===== config.mk =====
export PLATFORM = ihp-sg13g2
export DESIGN_NAME = skullfet_cell_sequencer
export DESIGN_NICKNAME = d
export VERILOG_FILES = /design/src/rtl/skullfet_cell_sequencer.sv
export SDC_FILE = /design/constraint.sdc
export NUM_CORES = 1
export LEC_CHECK = 0
export ABC_AREA = 0
export BUFFER_PORTS_ARGS = -buffer_cell sg13g2_buf_2
export CORE_MARGIN = 20
export CORE_UTILIZATION = 52
export CTS_CLUSTER_SIZE = 8
export DETAILED_ROUTE_END_ITERATION = 12
export PLACE_DENSITY = 0.77
export REMOVE_ABC_BUFFERS = 1
export SYNTH_ARGS = -nofsm -noshare
export SYNTH_HDL_FRONTEND = slang
export SYNTH_SLANG_ARGS = --single-unit
export TNS_END_PERCENT = 100

===== constraint.sdc =====
create_clock -name clk -period 1.1 [get_ports clk]
set_input_delay 0.11 -clock clk [delete_from_list [all_inputs] [get_ports clk]]
set_output_delay 0.11 -clock clk [all_outputs]
set_load 0.01 [all_outputs]

===== src/rtl/skullfet_cell_sequencer.sv =====
// Self-test sequencer for the SkullFET inverter/NAND pair: walks all four A/B vectors, samples synchronized outputs, counts mismatches.
// Optional first-failure capture ports are enabled with `define SKULLFET_SEQ_FAILLOG_EN.
module skullfet_cell_sequencer #(
    parameter int SETTLE_CYCLES = 4,
    parameter int LOOPS_W       = 8
) (
    input  logic               clk,
    input  logic               rst_n,
    input  logic               start,
    input  logic               stop,
    input  logic [LOOPS_W-1:0] loops,
    input  logic               inv_y,
    input  logic               nand_y,
    output logic               drv_a,
    output logic               drv_b,
    output logic               busy,
    output logic               done,
    output logic               pass,
    output logic [7:0]         err_count,
    output logic [1:0]         vector
`ifdef SKULLFET_SEQ_FAILLOG_EN
    ,
    output logic               fail_valid,
    output logic [1:0]         fail_vec,
    output logic               fail_cell,
    output logic [LOOPS_W-1:0] fail_loop
`endif
);

    localparam logic [2:0] IDLE   = 3'd0;
    localparam logic [2:0] DRIVE  = 3'd1;
    localparam logic [2:0] SETTLE = 3'd2;
    localparam logic [2:0] SAMPLE = 3'd3;
    localparam logic [2:0] DONE   = 3'd4;

    localparam logic [7:0] SETTLE_LOAD = 8'(SETTLE_CYCLES - 1);

    logic [2:0]         state_q, state_d;
    logic [1:0]         vec_q, vec_d;
    logic [LOOPS_W-1:0] loop_q, loop_d;
    logic [7:0]         settle_q, settle_d;
    logic [7:0]         err_q, err_d;
    logic               drv_a_q, drv_a_d;
    logic               drv_b_q, drv_b_d;
    logic               stop_seen_q, stop_seen_d;
    logic               inv_s1_q, inv_s2_q;
    logic               nand_s1_q, nand_s2_q;

    logic               inv_err, nand_err;
    logic [8:0]         err_sum;
    logic               start_accept;

    assign busy         = (state_q != IDLE) && (state_q != DONE);
    assign done         = (state_q == DONE);
    assign pass         = done && (err_q == 8'd0);
    assign err_count    = err_q;
    assign vector       = vec_q;
    assign drv_a        = drv_a_q;
    assign drv_b        = drv_b_q;
    assign start_accept = start && ((state_q == IDLE) || (state_q == DONE));

    // An unknown synchronized value fails the equality test and falls into the mismatch branch.
    always_comb begin
        inv_err  = 1'b1;
        nand_err = 1'b1;
        if (inv_s2_q == ~drv_a_q) begin
            inv_err = 1'b0;
        end
        if (nand_s2_q == ~(drv_a_q & drv_b_q)) begin
            nand_err = 1'b0;
        end
        err_sum = {1'b0, err_q} + {8'd0, inv_err} + {8'd0, nand_err};
    end

    always_comb begin
        state_d     = state_q;
        vec_d       = vec_q;
        loop_d      = loop_q;
        settle_d    = settle_q;
        err_d       = err_q;
        drv_a_d     = drv_a_q;
        drv_b_d     = drv_b_q;
        stop_seen_d = stop_seen_q;
        if (busy && stop) begin
            stop_seen_d = 1'b1;
        end
        case (state_q)
            IDLE, DONE: begin
                if (start) begin
                    state_d     = DRIVE;
                    vec_d       = 2'd0;
                    loop_d      = '0;
                    err_d       = 8'd0;
                    stop_seen_d = 1'b0;
                end
            end
            DRIVE: begin
                drv_a_d  = vec_q[1];
                drv_b_d  = vec_q[0];
                settle_d = SETTLE_LOAD;
                state_d  = SETTLE;
            end
            SETTLE: begin
                if (settle_q == 8'd0) begin
                    state_d = SAMPLE;
                end else begin
                    settle_d = settle_q - 8'd1;
                end
            end
            SAMPLE: begin
                err_d = err_sum[8] ? 8'hFF : err_sum[7:0];
                if (vec_q != 2'd3) begin
                    vec_d   = vec_q + 2'd1;
                    state_d = DRIVE;
                end else begin
                    loop_d = loop_q + 1'b1;
                    if (stop || stop_seen_q || ((loops != '0) && (loop_d == loops))) begin
                        state_d = DONE;
                    end else begin
                        vec_d   = 2'd0;
                        state_d = DRIVE;
                    end
                end
            end
            default: state_d = IDLE;
        endcase
    end

    always_ff @(posedge clk or negedge rst_n) begin
        if (!rst_n) begin
            state_q     <= IDLE;
            vec_q       <= 2'd0;
            loop_q      <= '0;
            settle_q    <= 8'd0;
            err_q       <= 8'd0;
            drv_a_q     <= 1'b0;
            drv_b_q     <= 1'b0;
            stop_seen_q <= 1'b0;
            inv_s1_q    <= 1'b0;
            inv_s2_q    <= 1'b0;
            nand_s1_q   <= 1'b0;
            nand_s2_q   <= 1'b0;
        end else begin
            state_q     <= state_d;
            vec_q       <= vec_d;
            loop_q      <= loop_d;
            settle_q    <= settle_d;
            err_q       <= err_d;
            drv_a_q     <= drv_a_d;
            drv_b_q     <= drv_b_d;
            stop_seen_q <= stop_seen_d;
            inv_s1_q    <= inv_y;
            inv_s2_q    <= inv_s1_q;
            nand_s1_q   <= nand_y;
            nand_s2_q   <= nand_s1_q;
        end
    end

`ifdef SKULLFET_SEQ_FAILLOG_EN
    logic               fail_valid_q;
    logic [1:0]         fail_vec_q;
    logic               fail_cell_q;
    logic [LOOPS_W-1:0] fail_loop_q;

    assign fail_valid = fail_valid_q;
    assign fail_vec   = fail_vec_q;
    assign fail_cell  = fail_cell_q;
    assign fail_loop  = fail_loop_q;

    // Only the first mismatch of a run is kept; NAND wins when both cells disagree.
    always_ff @(posedge clk or negedge rst_n) begin
        if (!rst_n) begin
            fail_valid_q <= 1'b0;
            fail_vec_q   <= 2'd0;
            fail_cell_q  <= 1'b0;
            fail_loop_q  <= '0;
        end else if (start_accept) begin
            fail_valid_q <= 1'b0;
            fail_vec_q   <= 2'd0;
            fail_cell_q  <= 1'b0;
            fail_loop_q  <= '0;
        end else if ((state_q == SAMPLE) && (inv_err || nand_err) && !fail_valid_q) begin
            fail_valid_q <= 1'b1;
            fail_vec_q   <= vec_q;
            fail_cell_q  <= nand_err;
            fail_loop_q  <= loop_q;
        end
    end
`else
    logic unused_start_accept;
    assign unused_start_accept = start_accept;
`endif

endmodule


Word level (Yosys, flattened, before mapping)

Cells that the tools add are included.

Output and inout bits: 15
Register bits after elaboration: 36
Input port bits: 14
Word-level logic and storage cells: 74

$add $sub $neg: 5
Equality and inequality tests: 14
Reduce and logical (&&, ||, !) cells: 19
Mux-type cells: 21
Bitwise operators: 3

Operators with widths:

| operator              | number |
|---|---|
| $pmux W8 S2           | 3 |
| $mux W8               | 4 |
| $logic_not A8 Y1      | 2 |
| $mux W3               | 4 |
| $pmux W3 S4           | 1 |
| $ne A2 B2 Y1 const B  | 5 |
| $add A8 B1 Y9         | 1 |
| $add A9 B1 Y9         | 1 |
| $add A8 B1 Y8 const B | 1 |
| $eq A8 B8 Y1          | 1 |
| $reduce_bool A8 Y1    | 1 |
| $sub A8 B1 Y8 const B | 1 |
| $eq A3 B2 Y1 const B  | 2 |
| $mux W2               | 3 |
| $ne A3 B3 Y1 const B  | 2 |
| $reduce_and A2 Y1     | 3 |
| $reduce_and A3 Y1     | 2 |
| $mux W1               | 5 |
| $logic_and A1 B1 Y1   | 4 |
| $pmux W2 S2           | 1 |
| $reduce_bool A2 Y1    | 2 |
| $eq A3 B1 Y1 const B  | 1 |
| $eq A3 B3 Y1 const B  | 1 |
| $logic_not A3 Y1      | 1 |
| other kinds (7)       | 10 |

Logic depth before layout (Yosys ltp)

Gate-level depths: netlist of run 1.

Depth after elaboration: 7
Gate-level depth with buffers: 9
Gate-level depth less buffers: 6

Least setup slack after synthesis of run 1

OpenSTA, ideal clock, no wires.

Kind: reg-to-reg
Start: reg loop_q[1]
End: reg vec_q[0], in the netlist vector[0]
Buffers on the path: 2
Cell stages (with the launch flop): 9
Path slack: -121 ps
Clock period less this slack: 1,221 ps
Setup time: 127 ps
Required time: 973 ps
Arrival: 1,094 ps
Cells stage by stage: dfrbpq_1 buf_8 and4_1 buf_8 and4_1 xnor2_1 nand2_1 or3_1 o21ai_1

Word-level cells in the longest chain between the ends: 6

RTL lines:

| what                               | RTL line | RTL |
|---|---|---|
| start, declared                    | 40       | `logic [LOOPS_W-1:0] loop_q, loop_d;` |
| start signal, assigned             | 146      | `loop_q <= loop_d;` |
| $add A8 B1 Y8                      | 116      | `loop_d = loop_q + 1'b1;` |
| $eq A8 B8 Y1                       | 117      | `if (stop \|\| stop_seen_q \|\| ((loops != '0) && (loop_d == loops))) begin` |
| $logic_and A1 B1 Y1                | 117      |  |
| $logic_or A1 B1 Y1                 | 117      |  |
| $ne A3 B3 Y1 (no source line)      | n/a      |  |
| $reduce_and A3 Y1 (no source line) | n/a      |  |
| end signal, assigned               | 145      | `vec_q <= vec_d;` |
| end, declared                      | 39       | `logic [1:0] vec_q, vec_d;` |

No other way between the ends.
A chain may end at the register's enable or synchronous reset.

Final worst setup path of run 1

Start: reg state_q[0]
End: reg loop_q[6]

Word-level cells in the longest chain between the ends: 4
Elaborated cells between the ends (all ways): 9
Classes of those cells: eq/ne (4); mux (1); reduce/logical (4)

RTL lines:

| what                                                                       | RTL line | RTL |
|---|---|---|
| start, declared                                                            | 38       | `logic [2:0] state_q, state_d;` |
| start signal, assigned                                                     | 144      | `state_q <= state_d;` |
| $eq A3 B3 Y1 / $logic_not A3 Y1 (equally long branches)                    | 87       | `case (state_q)` |
| $reduce_or A2 Y1                                                           | 87       |  |
| $ne A2 B2 Y1 (no source line) / $reduce_bool A2 Y1 (equally long branches) | n/a      |  |
| $reduce_and A3 Y1 (no source line)                                         | n/a      |  |

Several ways; a longest one is shown, not always the timed one.

==> summary.txt, run 1 <==
Synthesis
  – Cell area after technology mapping: about 0.0038 mm^2
  – Yosys reg bits: 36
  – Yosys warns: 1
  – Area leader, netlist: sg13g2_dfrbpq_1
  – Leading post-synthesis cells by cell area: sg13g2_dfrbpq_1, sg13g2_o21ai_1, sg13g2_a21oi_1
  – Yosys top cell area share: ~46%
  – Number of cells produced by synthesis: 249
  – Library cells used by synthesis: 27
  – Portion of the post-synthesis area used by sequential elements: between 40% and 50%
  – Synthesized area per cell: between 15 and 20 um^2

Worst setup path
  – Data required time of the critical path: around 1.2 ns
  – Peak per-stage delay on the critical path: around 0.19 ns
  – CP bufs+invs: 3
  – Category of cells accounting for the largest share of critical-path delay: simple AND/OR/NAND/NOR gates
  – Arrival time at the worst endpoint: between 1 and 1.5 ns
  – CP cell instances: nor2b_2 -> and2_2 -> buf_2 -> nand3_1 -> buf_4 -> inv_4 -> nand3_1 -> o21ai_1
  – Worst setup EP type: register
  – Startpoint Class: register
  – Worst path slowest cell: sg13g2_dfrbpq_2
  – Critical Path Fanout Max: 5
  – Setup Crit Path Kind: register to register
  – Total number of cells along the worst setup path: 8
  – R2R cell count: 8
  – Most common cell type on the critical path: sg13g2_nand3_1

Drt
  – DRT Pass-1 Iters: 4
  – Total routed wirelength: roughly 8100 um
  – DRC violation count after routing: 0
  – Total vias in the final route: about 2200
  – Initial DRC Count: roughly 120
  – Number of antenna-violating nets in the routed design: 0
  – Number of vias per cell: between 6 and 7
  – Average routed wire per standard cell: approximately 23 um

Placed design
  – I/O Buffers: 28
  – HPWL after DPL: 5262 um
  – Area after DPL: 0.004387 mm^2
  – Number of instances in the placed design: between 300 and 400
  – Setup Slack @ Placement: -0.04901 ns
  – Routability cong.: 0.5206

Finish
  – Post-route cell area: slightly above 0.005 mm^2
  – Post-Route Utilization: 74.88%
  – Final Net Count: 369
  – Proportion of layout cells with a drive suffix above 1: between 20% and 30%
  – Post-route insts no fill: between 300 and 400
  – Fillers: roughly 280
  – Area added between synthesis and finish: 32.65%
  – Number of antenna repair diodes: 0

GRT
  – Global-route wire length before repair: roughly 12000 um
  – GRT Residual Overflow: 0
  – Busiest layer in global routing: Metal2
  – Maximum number of pins on one net before global-route repair: 9
  – Metal4 capacity usage during global routing: 0%
  – Metal3 Track Usage GR: approximately a tenth
  – Number of global-route vias before repair: between 2000 and 2500
  – Metal2 demand-to-capacity share in global routing: 16.96%
  – Total routing usage reported by global routing: between 6 and 7%
  – Initial antenna violation count: 0

STA
  – Pin slew with the least headroom to its limit: ~0.26 ns
  – Setup TNS: -0.7289 ns
  – Slew Limit Fails: 0
  – Post-route fraction of the period consumed by the critical path: 105.9%
  – Number of hold-slack violations in the final timing report: 0
  – Worst-case setup margin in the final layout: -0.06489 ns
  – Max Fclk: 0.8584 GHz
  – Final setup vio count: 19
  – Final setup skew: about 0.0066 ns
  – RSZ-0062 raised after global routing: true
  – Worst slew margin: between 80% and 90%
  – Worst hold slack: between 0.07 and 0.08 ns
  – Pins over their fanout limit: 0
  – Post-layout minimum cycle time: 1.165 ns

Clock tree
  – Total number of clock tree sinks: 36
  – Clock insertion delay at the later pin of the skew report: roughly 0.23 ns
  – Cell at the root of the clock tree: sg13g2_buf_4
  – Reg clk slew, reported paths: ~0.04 ns
  – Clock tree from TritonCTS: done
  – CTS H-tree lvls: 3
  – Longest Clk Path Bufs: 2
  – TritonCTS Buffers: 9

Pwr
  – PD cells: about 940 mW/mm^2
  – Leak pwr: around 150 nW
  – Total power consumption of the routed design: ~4.8 mW
  – Worst vdd ir: 9713 uV

Job
  – Maximum capacitance violations: 0

Floorplan
  – Die Width: 125.8 um
  – Chip height: between 100 and 150 um
  – IO Count: 29
  – Site row count: 21
  – Placeable Area: 0.006782 mm^2
  – Starting Density: a little under three fifths
  – Full die area: between 0.015 and 0.02 mm^2
  – Number of tapcells: 0

Outcome
  – Run status: complete, but fails checks
  – Violated checks: negative setup slack

Hold path
  – Number of instances on the worst hold path: 3
  – Hold/Removal Path Class: input pin to register
## cells by family after synthesis
group,share of synthesized area [%]
XOR/XNOR,4.929
multiplexers,1.422
flip-flops,46.07
AO/OA/AOI/OAI,17.96
buffers and inverters,5.261
AND/OR/NAND/NOR,24.36
## sequential cells by signal, indices dropped and copies added (netlist names)
signal,flops
vector,2
loop_q,8
nand_s1_q,1
stop_seen_q,1
err_count,8
drv_b,1
drv_a,1
inv_s2_q,1
settle_q,8
state_q,3
inv_s1_q,1
nand_s2_q,1
## final cells by class
cell class / count / area, um^2 / area share (%)
clock buffer: 9 / 130.6 / 2.572
clock inverter: 4 / 21.77 / 0.4287
inverter: 14 / 83.46 / 1.643
multi-input combinational: 189 / 2052 / 40.41
sequential: 36 / 1774 / 34.94
timing repair buffer: 105 / 1016 / 20.01
## timing repair
item                                   in CTS  in global routing
pin swaps                                  12                 29
resized for setup                          17                 49
setup endpoints to repair                  16                 27
endpoints found under the hold margin       2                  0
hold buffers                                2                  0
setup buffers                              13                  7
## per-layer routing
metal | vias up | wire length (um)
Metal5 | - | 0
Metal3 | 89 | 3284
Metal4 | 0 | 483
Metal1 | 1117 | -
Metal2 | 946 | 4354
## synthesized netlist by cell type
| library cell | n |
|---|---|
| sg13g2_xor2_1 | 8 |
| sg13g2_buf_8 | 3 |
| sg13g2_and4_1 | 2 |
| sg13g2_a21o_1 | 7 |
| sg13g2_inv_1 | 14 |
| sg13g2_buf_1 | 5 |
| sg13g2_buf_2 | 2 |
| sg13g2_nand3_1 | 13 |
| sg13g2_dfrbpq_1 | 36 |
| sg13g2_nor2b_1 | 5 |
| sg13g2_o21ai_1 | 34 |
| sg13g2_nor2_1 | 20 |
| sg13g2_or4_1 | 1 |
| sg13g2_a21oi_1 | 22 |
| sg13g2_or2_1 | 3 |
| sg13g2_or3_1 | 4 |
| sg13g2_nor3_1 | 7 |
| sg13g2_nand2_1 | 19 |
| sg13g2_nand4_1 | 1 |
| sg13g2_xnor2_1 | 5 |
| sg13g2_and3_1 | 6 |
| sg13g2_and2_1 | 5 |
| sg13g2_mux2_1 | 3 |
| sg13g2_a221oi_1 | 4 |
| sg13g2_nand2b_1 | 9 |
| sg13g2_nor4_1 | 8 |
| sg13g2_a22oi_1 | 3 |
## cell usage in the layout (no fill, tap or decap), drive strengths merged
cell,count
buf,112
dlygate4sd3,2
nor2b,5
a21oi,22
a22oi,3
xor2,8
and2,5
or3,4
nor3,7
and3,6
or4,1
nand3,13
a21o,7
a221oi,4
xnor2,5
inv,18
or2,3
nor2,20
o21ai,34
and4,2
nand4,1
nand2b,9
mux2,3
nand2,19
dfrbpq,36
nor4,8
## power by group
group / internal [mW] / total (mW) / switching [mW]
logic: 0.850 / 1.75 / 0.905
registers: 2.20 / 2.38 / 0.177
clock network: 0.310 / 0.626 / 0.315
## tightest hold or removal path, cell delays in order
cell and delay [ns]:
sg13g2_buf_2 0.07, sg13g2_a21oi_1 0.07, sg13g2_nor2_1 0.03
## final timing paths
| kind | to | from | slack (ns) |
|---|---|---|---|
| setup reg to reg | loop_q[6] | state_q[0] | -0.06 |
| max in group asynchronous | loop_q[0] | rst_n | 0.65 |
| hold / removal | stop_seen_q | stop | 0.08 |
| hold reg to reg | inv_s2_q | inv_s1_q | 0.20 |
| min in group asynchronous | stop_seen_q | rst_n | 0.12 |
| setup / recovery | loop_q[6] | state_q[0] | -0.06 |
Power figures use the tool's default switching activity.
==> inputs of run 2 (changes only) <==
--- a/config.mk
+++ b/config.mk
@@ -8,10 +8,9 @@
 export ABC_AREA = 0
 export BUFFER_PORTS_ARGS = -buffer_cell sg13g2_buf_2
 export CORE_MARGIN = 20
-export CORE_UTILIZATION = 52
+export CORE_UTILIZATION = 29
 export CTS_CLUSTER_SIZE = 8
 export DETAILED_ROUTE_END_ITERATION = 12
-export PLACE_DENSITY = 0.77
 export REMOVE_ABC_BUFFERS = 1
 export SYNTH_ARGS = -nofsm -noshare
 export SYNTH_HDL_FRONTEND = slang
==> run 2 against run 1 <==
  * The run still ends with negative setup slack unresolved
  * Highest routed layer is now Metal5
  * Register-to-register slack about the same
  * Core utilization down 36 points
  * Hold slack gained 0.0036 ns
==> summary.txt, run 2 (same netlist as run 1, synthesis figures left out) <==
Outcome
  – Run status: complete, but fails checks
  – Violated checks: negative setup slack

Worst setup path
  – Arrival time at the worst endpoint: 1.26 ns
  – Data required time of the critical path: approximately 1.2 ns
  – Most common cell type on the critical path: sg13g2_o21ai_1
  – Flop2flop setup slack: -0.07 ns
  – Peak per-stage delay on the critical path: 0.22 ns
  – Setup Crit Path Kind: register to register
  – R2R cell count: 7
  – CP bufs+invs: 1
  – Category of cells accounting for the largest share of critical-path delay: simple AND/OR/NAND/NOR gates
  – Worst flop-to-flop path endpoint: vector[0]
  – Critical Path Fanout Max: 4
  – CP cell instances: and4_2 -> buf_2 -> xnor2_1 -> and2_1 -> o21ai_1 -> or3_1 -> o21ai_1
  – Worst setup EP type: register
  – Startpoint Class: register
  – Worst path slowest cell: sg13g2_and4_2
  – Reg-to-reg startpoint: loop_q[2]

GRT
  – Global-route wire length before repair: 11810 um
  – Number of global-route vias before repair: about 2000
  – Metal2 demand-to-capacity share in global routing: between 10% and 20%
  – Maximum number of pins on one net before global-route repair: 9
  – Total routing usage reported by global routing: 4.405%
  – Initial antenna violation count: 0
  – GRT Residual Overflow: 0
  – Metal4 capacity usage during global routing: 0%
  – Busiest layer in global routing: Metal2
  – Metal3 Track Usage GR: under 10%

Hold path
  – Endpoint, Worst Hold: stop_seen_q
  – Worst hold start: stop
  – Hold/Removal Path Class: input pin to register
  – Number of instances on the worst hold path: 3

Pwr
  – PD cells: just over 900 mW/mm^2
  – Leak pwr: 497.6 nW
  – Total power consumption of the routed design: about 4.6 mW
  – Worst vdd ir: 15360 uV

Clock tree
  – Clock insertion delay at the later pin of the skew report: approximately 0.23 ns
  – Longest Clk Path Bufs: 2
  – TritonCTS Buffers: 9
  – Reg clk slew, reported paths: around 0.040 ns
  – Total number of clock tree sinks: 36
  – CTS H-tree lvls: 3
  – Cell at the root of the clock tree: sg13g2_buf_4
  – Clock tree from TritonCTS: done

STA
  – Post-route fraction of the period consumed by the critical path: 106.2%
  – Pin slew with the least headroom to its limit: about 0.23 ns
  – Worst-case setup margin in the final layout: -0.06822 ns
  – Worst slew margin: about nine tenths
  – Final setup skew: ~0.008 ns
  – Worst hold slack: just over 0.08 ns
  – RSZ-0062 raised after global routing: true
  – Pins over their fanout limit: 0
  – Number of hold-slack violations in the final timing report: 0
  – Max Fclk: roughly 0.86 GHz
  – Slew Limit Fails: 0
  – Post-layout minimum cycle time: about 1.2 ns
  – Final setup vio count: 18

Finish
  – Area occupied by multi-input gates: approximately 0.0020 mm^2
  – Final Net Count: about 370
  – Most frequent standard cell in the layout excluding fill and tap cells: sg13g2_buf_1
  – Number of antenna repair diodes: 0
  – Post-Route Utilization: roughly two fifths
  – Post-route insts no fill: 356
  – Commonest non-fill, non-tap cells in the layout: sg13g2_buf_1, sg13g2_buf_2, sg13g2_o21ai_1
  – Proportion of layout cells with a drive suffix above 1: 24.16%
  – Fillers: ~820
  – Area added between synthesis and finish: 29.34%
  – Flip-flop and latch area: 0.001771 mm^2

Drt
  – DRC violation count after routing: 0
  – DRT Pass-1 Iters: 4
  – Number of antenna-violating nets in the routed design: 0
  – Average routed wire per standard cell: 21.79 um
  – Initial DRC Count: 66
  – Total vias in the final route: ~2100
  – Number of vias per cell: ~6
  – Total routed wirelength: just under 8000 um

Floorplan
  – Full die area: ~0.024 mm^2
  – Number of tapcells: 0
  – IO Count: 29
  – Chip height: roughly 150 um
  – Site row count: 29
  – Starting Density: a little under a third
  – Placeable Area: around 0.013 mm^2
  – Die Width: between 150 and 200 um

Placed design
  – I/O Buffers: 28
  – Routability cong.: roughly 0.5
  – Number of instances in the placed design: around 320
  – HPWL after DPL: between 5000 and 6000 um

Job
  – Maximum capacitance violations: 0
run 2: report_power, final:
part           switching, mW  total, mW  internal [mW]
logic                  0.858       1.64          0.784
registers              0.148       2.34           2.19
clock network          0.309      0.620          0.310
total                   1.31       4.60           3.29
run 2: worst max-delay path by stage:
| stage | start | end | slack [ns] | depth (start not counted) |
|---|---|---|---|---|
| floorplan | state_q[0] | loop_q[1] | -0.26 | 6 |
| global placement | loop_q[2] | vector[0] | -0.06 | 7 |
| detailed placement | loop_q[2] | vector[0] | -0.08 | 7 |
| CTS | loop_q[2] | vector[0] | -0.05 | 7 |
| global route | loop_q[1] | state_q[2] | -0.14 | 7 |
| finish | loop_q[2] | vector[0] | -0.07 | 7 |
run 2: metal layers:
layer   wire length [um]  part of all wire, %
Metal2              4171                   54
Metal3              3333                   43
Metal4               213                  2.7
Metal5                39                 0.50
run 2: cell type report:
type	count	area share [%]
multi-input combinational	189	40.49
sequential	36	35.76
timing repair buffer	104	18.98
clock buffer	9	2.638
inverter	14	1.686
clock inverter	4	0.4397
run 2: what timing repair did:
action | in CTS | in global routing
gates resized for setup | 17 | 29
hold buffers | 2 | 0
endpoints found under the setup margin | 19 | 20
endpoints found under the hold margin | 2 | 0
setup buffers | 6 | 14
pin swaps | 9 | 23
run 2: worst register-to-register path: stages, from the launching register on:
cell             delay [ns]
sg13g2_dfrbpq_2        0.20
sg13g2_and4_2          0.22
sg13g2_buf_2           0.09
sg13g2_xnor2_1         0.09
sg13g2_and2_1          0.10
sg13g2_o21ai_1         0.07
sg13g2_or3_1           0.17
sg13g2_o21ai_1         0.09
run 2: stage by stage:
step                setup TNS (ns)  cell area, um^2  setup slack, ns
finish                     -0.5703             4952         -0.06822
detailed placement         -0.4697             4380         -0.08001
global route                -2.162             4952          -0.1397
floorplan                   -2.284             3703          -0.2597
global placement           -0.1995             4380         -0.05868
CTS                        -0.2075             4672         -0.05261
==> inputs of run 3 (changes only) <==
--- a/config.mk
+++ b/config.mk
@@ -11,6 +11,7 @@
 export CORE_UTILIZATION = 29
 export CTS_CLUSTER_SIZE = 8
 export DETAILED_ROUTE_END_ITERATION = 12
+export PLACE_DENSITY = 0.56
 export REMOVE_ABC_BUFFERS = 1
 export SYNTH_ARGS = -nofsm -noshare
 export SYNTH_HDL_FRONTEND = slang
==> run 3 against run 2 <==
  * The run still ends with negative setup slack unresolved
  * Non-clock buffer count shrank 1
  * Clock-buffer cell count did not move
  * Routed wire length increased by 0.85%
  * Worst setup slack improved by 0.034 ns
  * Final cell count decreased by 0.28%
  * First-iteration DRC count is 29% lower
  * Hold slack worse by 0.0075 ns
  * Register-to-register slack improved by 0.03 ns
==> summary.txt, run 3 (same netlist as run 1, synthesis figures left out) <==
Outcome
  – Run status: complete, but fails checks
  – Violated checks: negative setup slack

Pwr
  – Total power consumption of the routed design: 4.663 mW
  – Worst vdd ir: ~12000 uV
  – Leak pwr: roughly 490 nW
  – PD cells: approximately 930 mW/mm^2

Floorplan
  – Chip height: about 150 um
  – Starting Density: 30.44%
  – Placeable Area: 0.01258 mm^2
  – IO Count: 29
  – Number of tapcells: 0
  – Full die area: roughly 0.024 mm^2
  – Site row count: 29
  – Die Width: ~150 um

Drt
  – DRC violation count after routing: 0
  – Total vias in the final route: between 2000 and 2500
  – Routed length on Metal4: slightly below 80 um
  – Total routed wirelength: slightly below 8000 um
  – Average routed wire per standard cell: between 20 and 25 um
  – Number of antenna-violating nets in the routed design: 0
  – Wire length the detailed router placed on Metal2: 4279 um
  – Routed length on Metal3: about 3500 um
  – Initial DRC Count: between 40 and 50
  – Number of vias per cell: 5.834
  – DRT Pass-1 Iters: 4

Clock tree
  – Reg clk slew, reported paths: approximately 0.04 ns
  – Cell at the root of the clock tree: sg13g2_buf_4
  – Clock insertion delay at the later pin of the skew report: between 0.2 and 0.25 ns
  – Longest Clk Path Bufs: 2
  – Total number of clock tree sinks: 36
  – Clock tree from TritonCTS: done
  – CTS H-tree lvls: 3
  – TritonCTS Buffers: 9

GRT
  – Number of global-route vias before repair: 2092
  – Initial antenna violation count: 0
  – Busiest layer in global routing: Metal2
  – GRT Residual Overflow: 0
  – Metal2 demand-to-capacity share in global routing: between 10 and 15%
  – Metal3 Track Usage GR: 7.379%
  – Global-route wire length before repair: 12110 um
  – Metal4 capacity usage during global routing: 0%
  – Maximum number of pins on one net before global-route repair: 9
  – Total routing usage reported by global routing: under 10%

Finish
  – Proportion of layout cells with a drive suffix above 1: 27.89%
  – Number of antenna repair diodes: 0
  – Area added between synthesis and finish: 30.57%
  – Final Net Count: about 370
  – Fillers: between 800 and 900
  – Commonest non-fill, non-tap cells in the layout: sg13g2_buf_1, sg13g2_buf_2, sg13g2_o21ai_1
  – Most frequent standard cell in the layout excluding fill and tap cells: sg13g2_buf_1

STA
  – Pin slew with the least headroom to its limit: 0.2607 ns
  – RSZ-0062 raised after global routing: true
  – Number of hold-slack violations in the final timing report: 0
  – Final setup skew: between 0.003 and 0.004 ns
  – Slew Limit Fails: 0
  – Max Fclk: just under 0.9 GHz
  – Post-route fraction of the period consumed by the critical path: 103.1%
  – Worst slew margin: between 80% and 90%
  – Pins over their fanout limit: 0
  – Post-layout minimum cycle time: approximately 1.1 ns
  – Worst-case setup margin in the final layout: -0.03413 ns
  – Final setup vio count: 5
  – Worst hold slack: 0.07416 ns

Worst setup path
  – Arrival time at the worst endpoint: roughly 1.2 ns
  – Critical Path Fanout Max: 5
  – Startpoint Class: register
  – Worst setup EP type: register
  – Data required time of the critical path: around 1.2 ns
  – Setup Crit Path Kind: register to register

Job
  – Maximum capacitance violations: 0

Hold path
  – Hold/Removal Path Class: input pin to register

Placed design
  – I/O Buffers: 28
  – HPWL after DPL: 5774 um
  – Routability cong.: 0.4965
==> run 3: changes by cell type in the layout (fill, tap and decap cells not counted), moves of 2 or more <==
| cell | delta |
|---|---|
| sg13g2_inv_2 | +2 |
| sg13g2_dfrbpq_2 | +2 |
| sg13g2_dfrbpq_1 | -2 |
| sg13g2_nor2_2 | +3 |
| sg13g2_nor2_1 | -3 |
| sg13g2_nor3_1 | -2 |
| sg13g2_nor3_2 | +2 |
==> run 3: worst paths after layout <==
kind / cells after the start / from / end / slack (ns)
max: 6 / loop_q[2] / state_q[2] / -0.03
min: 3 / stop / stop_seen_q / 0.07
max reg2reg: 6 / loop_q[2] / state_q[2] / -0.03
min reg2reg: 0 / inv_s1_q / inv_s2_q / 0.20
max in group asynchronous: 2 / rst_n / loop_q[6] / 0.67
min in group asynchronous: 1 / rst_n / err_count[7] / 0.13
==> run 3: repair_timing <==
action                                  in CTS  in global routing
endpoints found under the setup margin      18                 24
hold buffers                                 2                  0
pin swaps                                   10                 28
setup buffers                                3                 16
hold endpoints to repair                     2                  0
resized for setup                           22                 36
==> run 3: power breakdown <==
part           internal, mW  total, mW  switching [mW]
registers              2.19       2.34           0.141
logic                 0.802       1.70           0.901
clock network         0.311      0.625           0.314
total                  3.31       4.66            1.36
==> run 3: layer usage <==
| metal | vias to the layer above | share of wire, % |
|---|---|---|
| Metal4 | 0 | 1.0 |
| Metal1 | 1117 | - |
| Metal3 | 24 | 44 |
| Metal5 | - | 0 |
| Metal2 | 930 | 55 |
==> run 3: stage by stage <==
step | std cells | util (%) | TNS, ns | area (um^2) | worst slack, ns
after detailed placement | 321 | 34.74 | -0.4851 | 4369 | -0.09961
after global placement | 321 | 34.74 | -0.1823 | 4369 | -0.06181
after CTS | 339 | 37.22 | -0.2056 | 4681 | -0.05951
final | 355 | 39.75 | -0.1088 | 4999 | -0.03413
after global routing | 355 | 39.75 | -0.9913 | 4999 | -0.1284
after floorplan | 239 | - | -2.284 | 3703 | -0.2597
==> run 3: final cells by class <==
type                    instances  area [um^2]  area share [%]
inverters                      14        81.65           1.633
multi-input cells             189         2058           41.16
clock inverters                 4        21.77          0.4356
flip-flops and latches         36         1774           35.50
clock buffers                   9        130.6           2.613
repair buffers                103        932.6           18.66
==> run 3: worst max-delay path, stage by stage (launching register included) <==
cell             delay [ns]
sg13g2_dfrbpq_2        0.20
sg13g2_and4_2          0.22
sg13g2_and4_1          0.17
sg13g2_xnor2_1         0.10
sg13g2_nand2_1         0.07
sg13g2_or3_1           0.18
sg13g2_o21ai_1         0.08
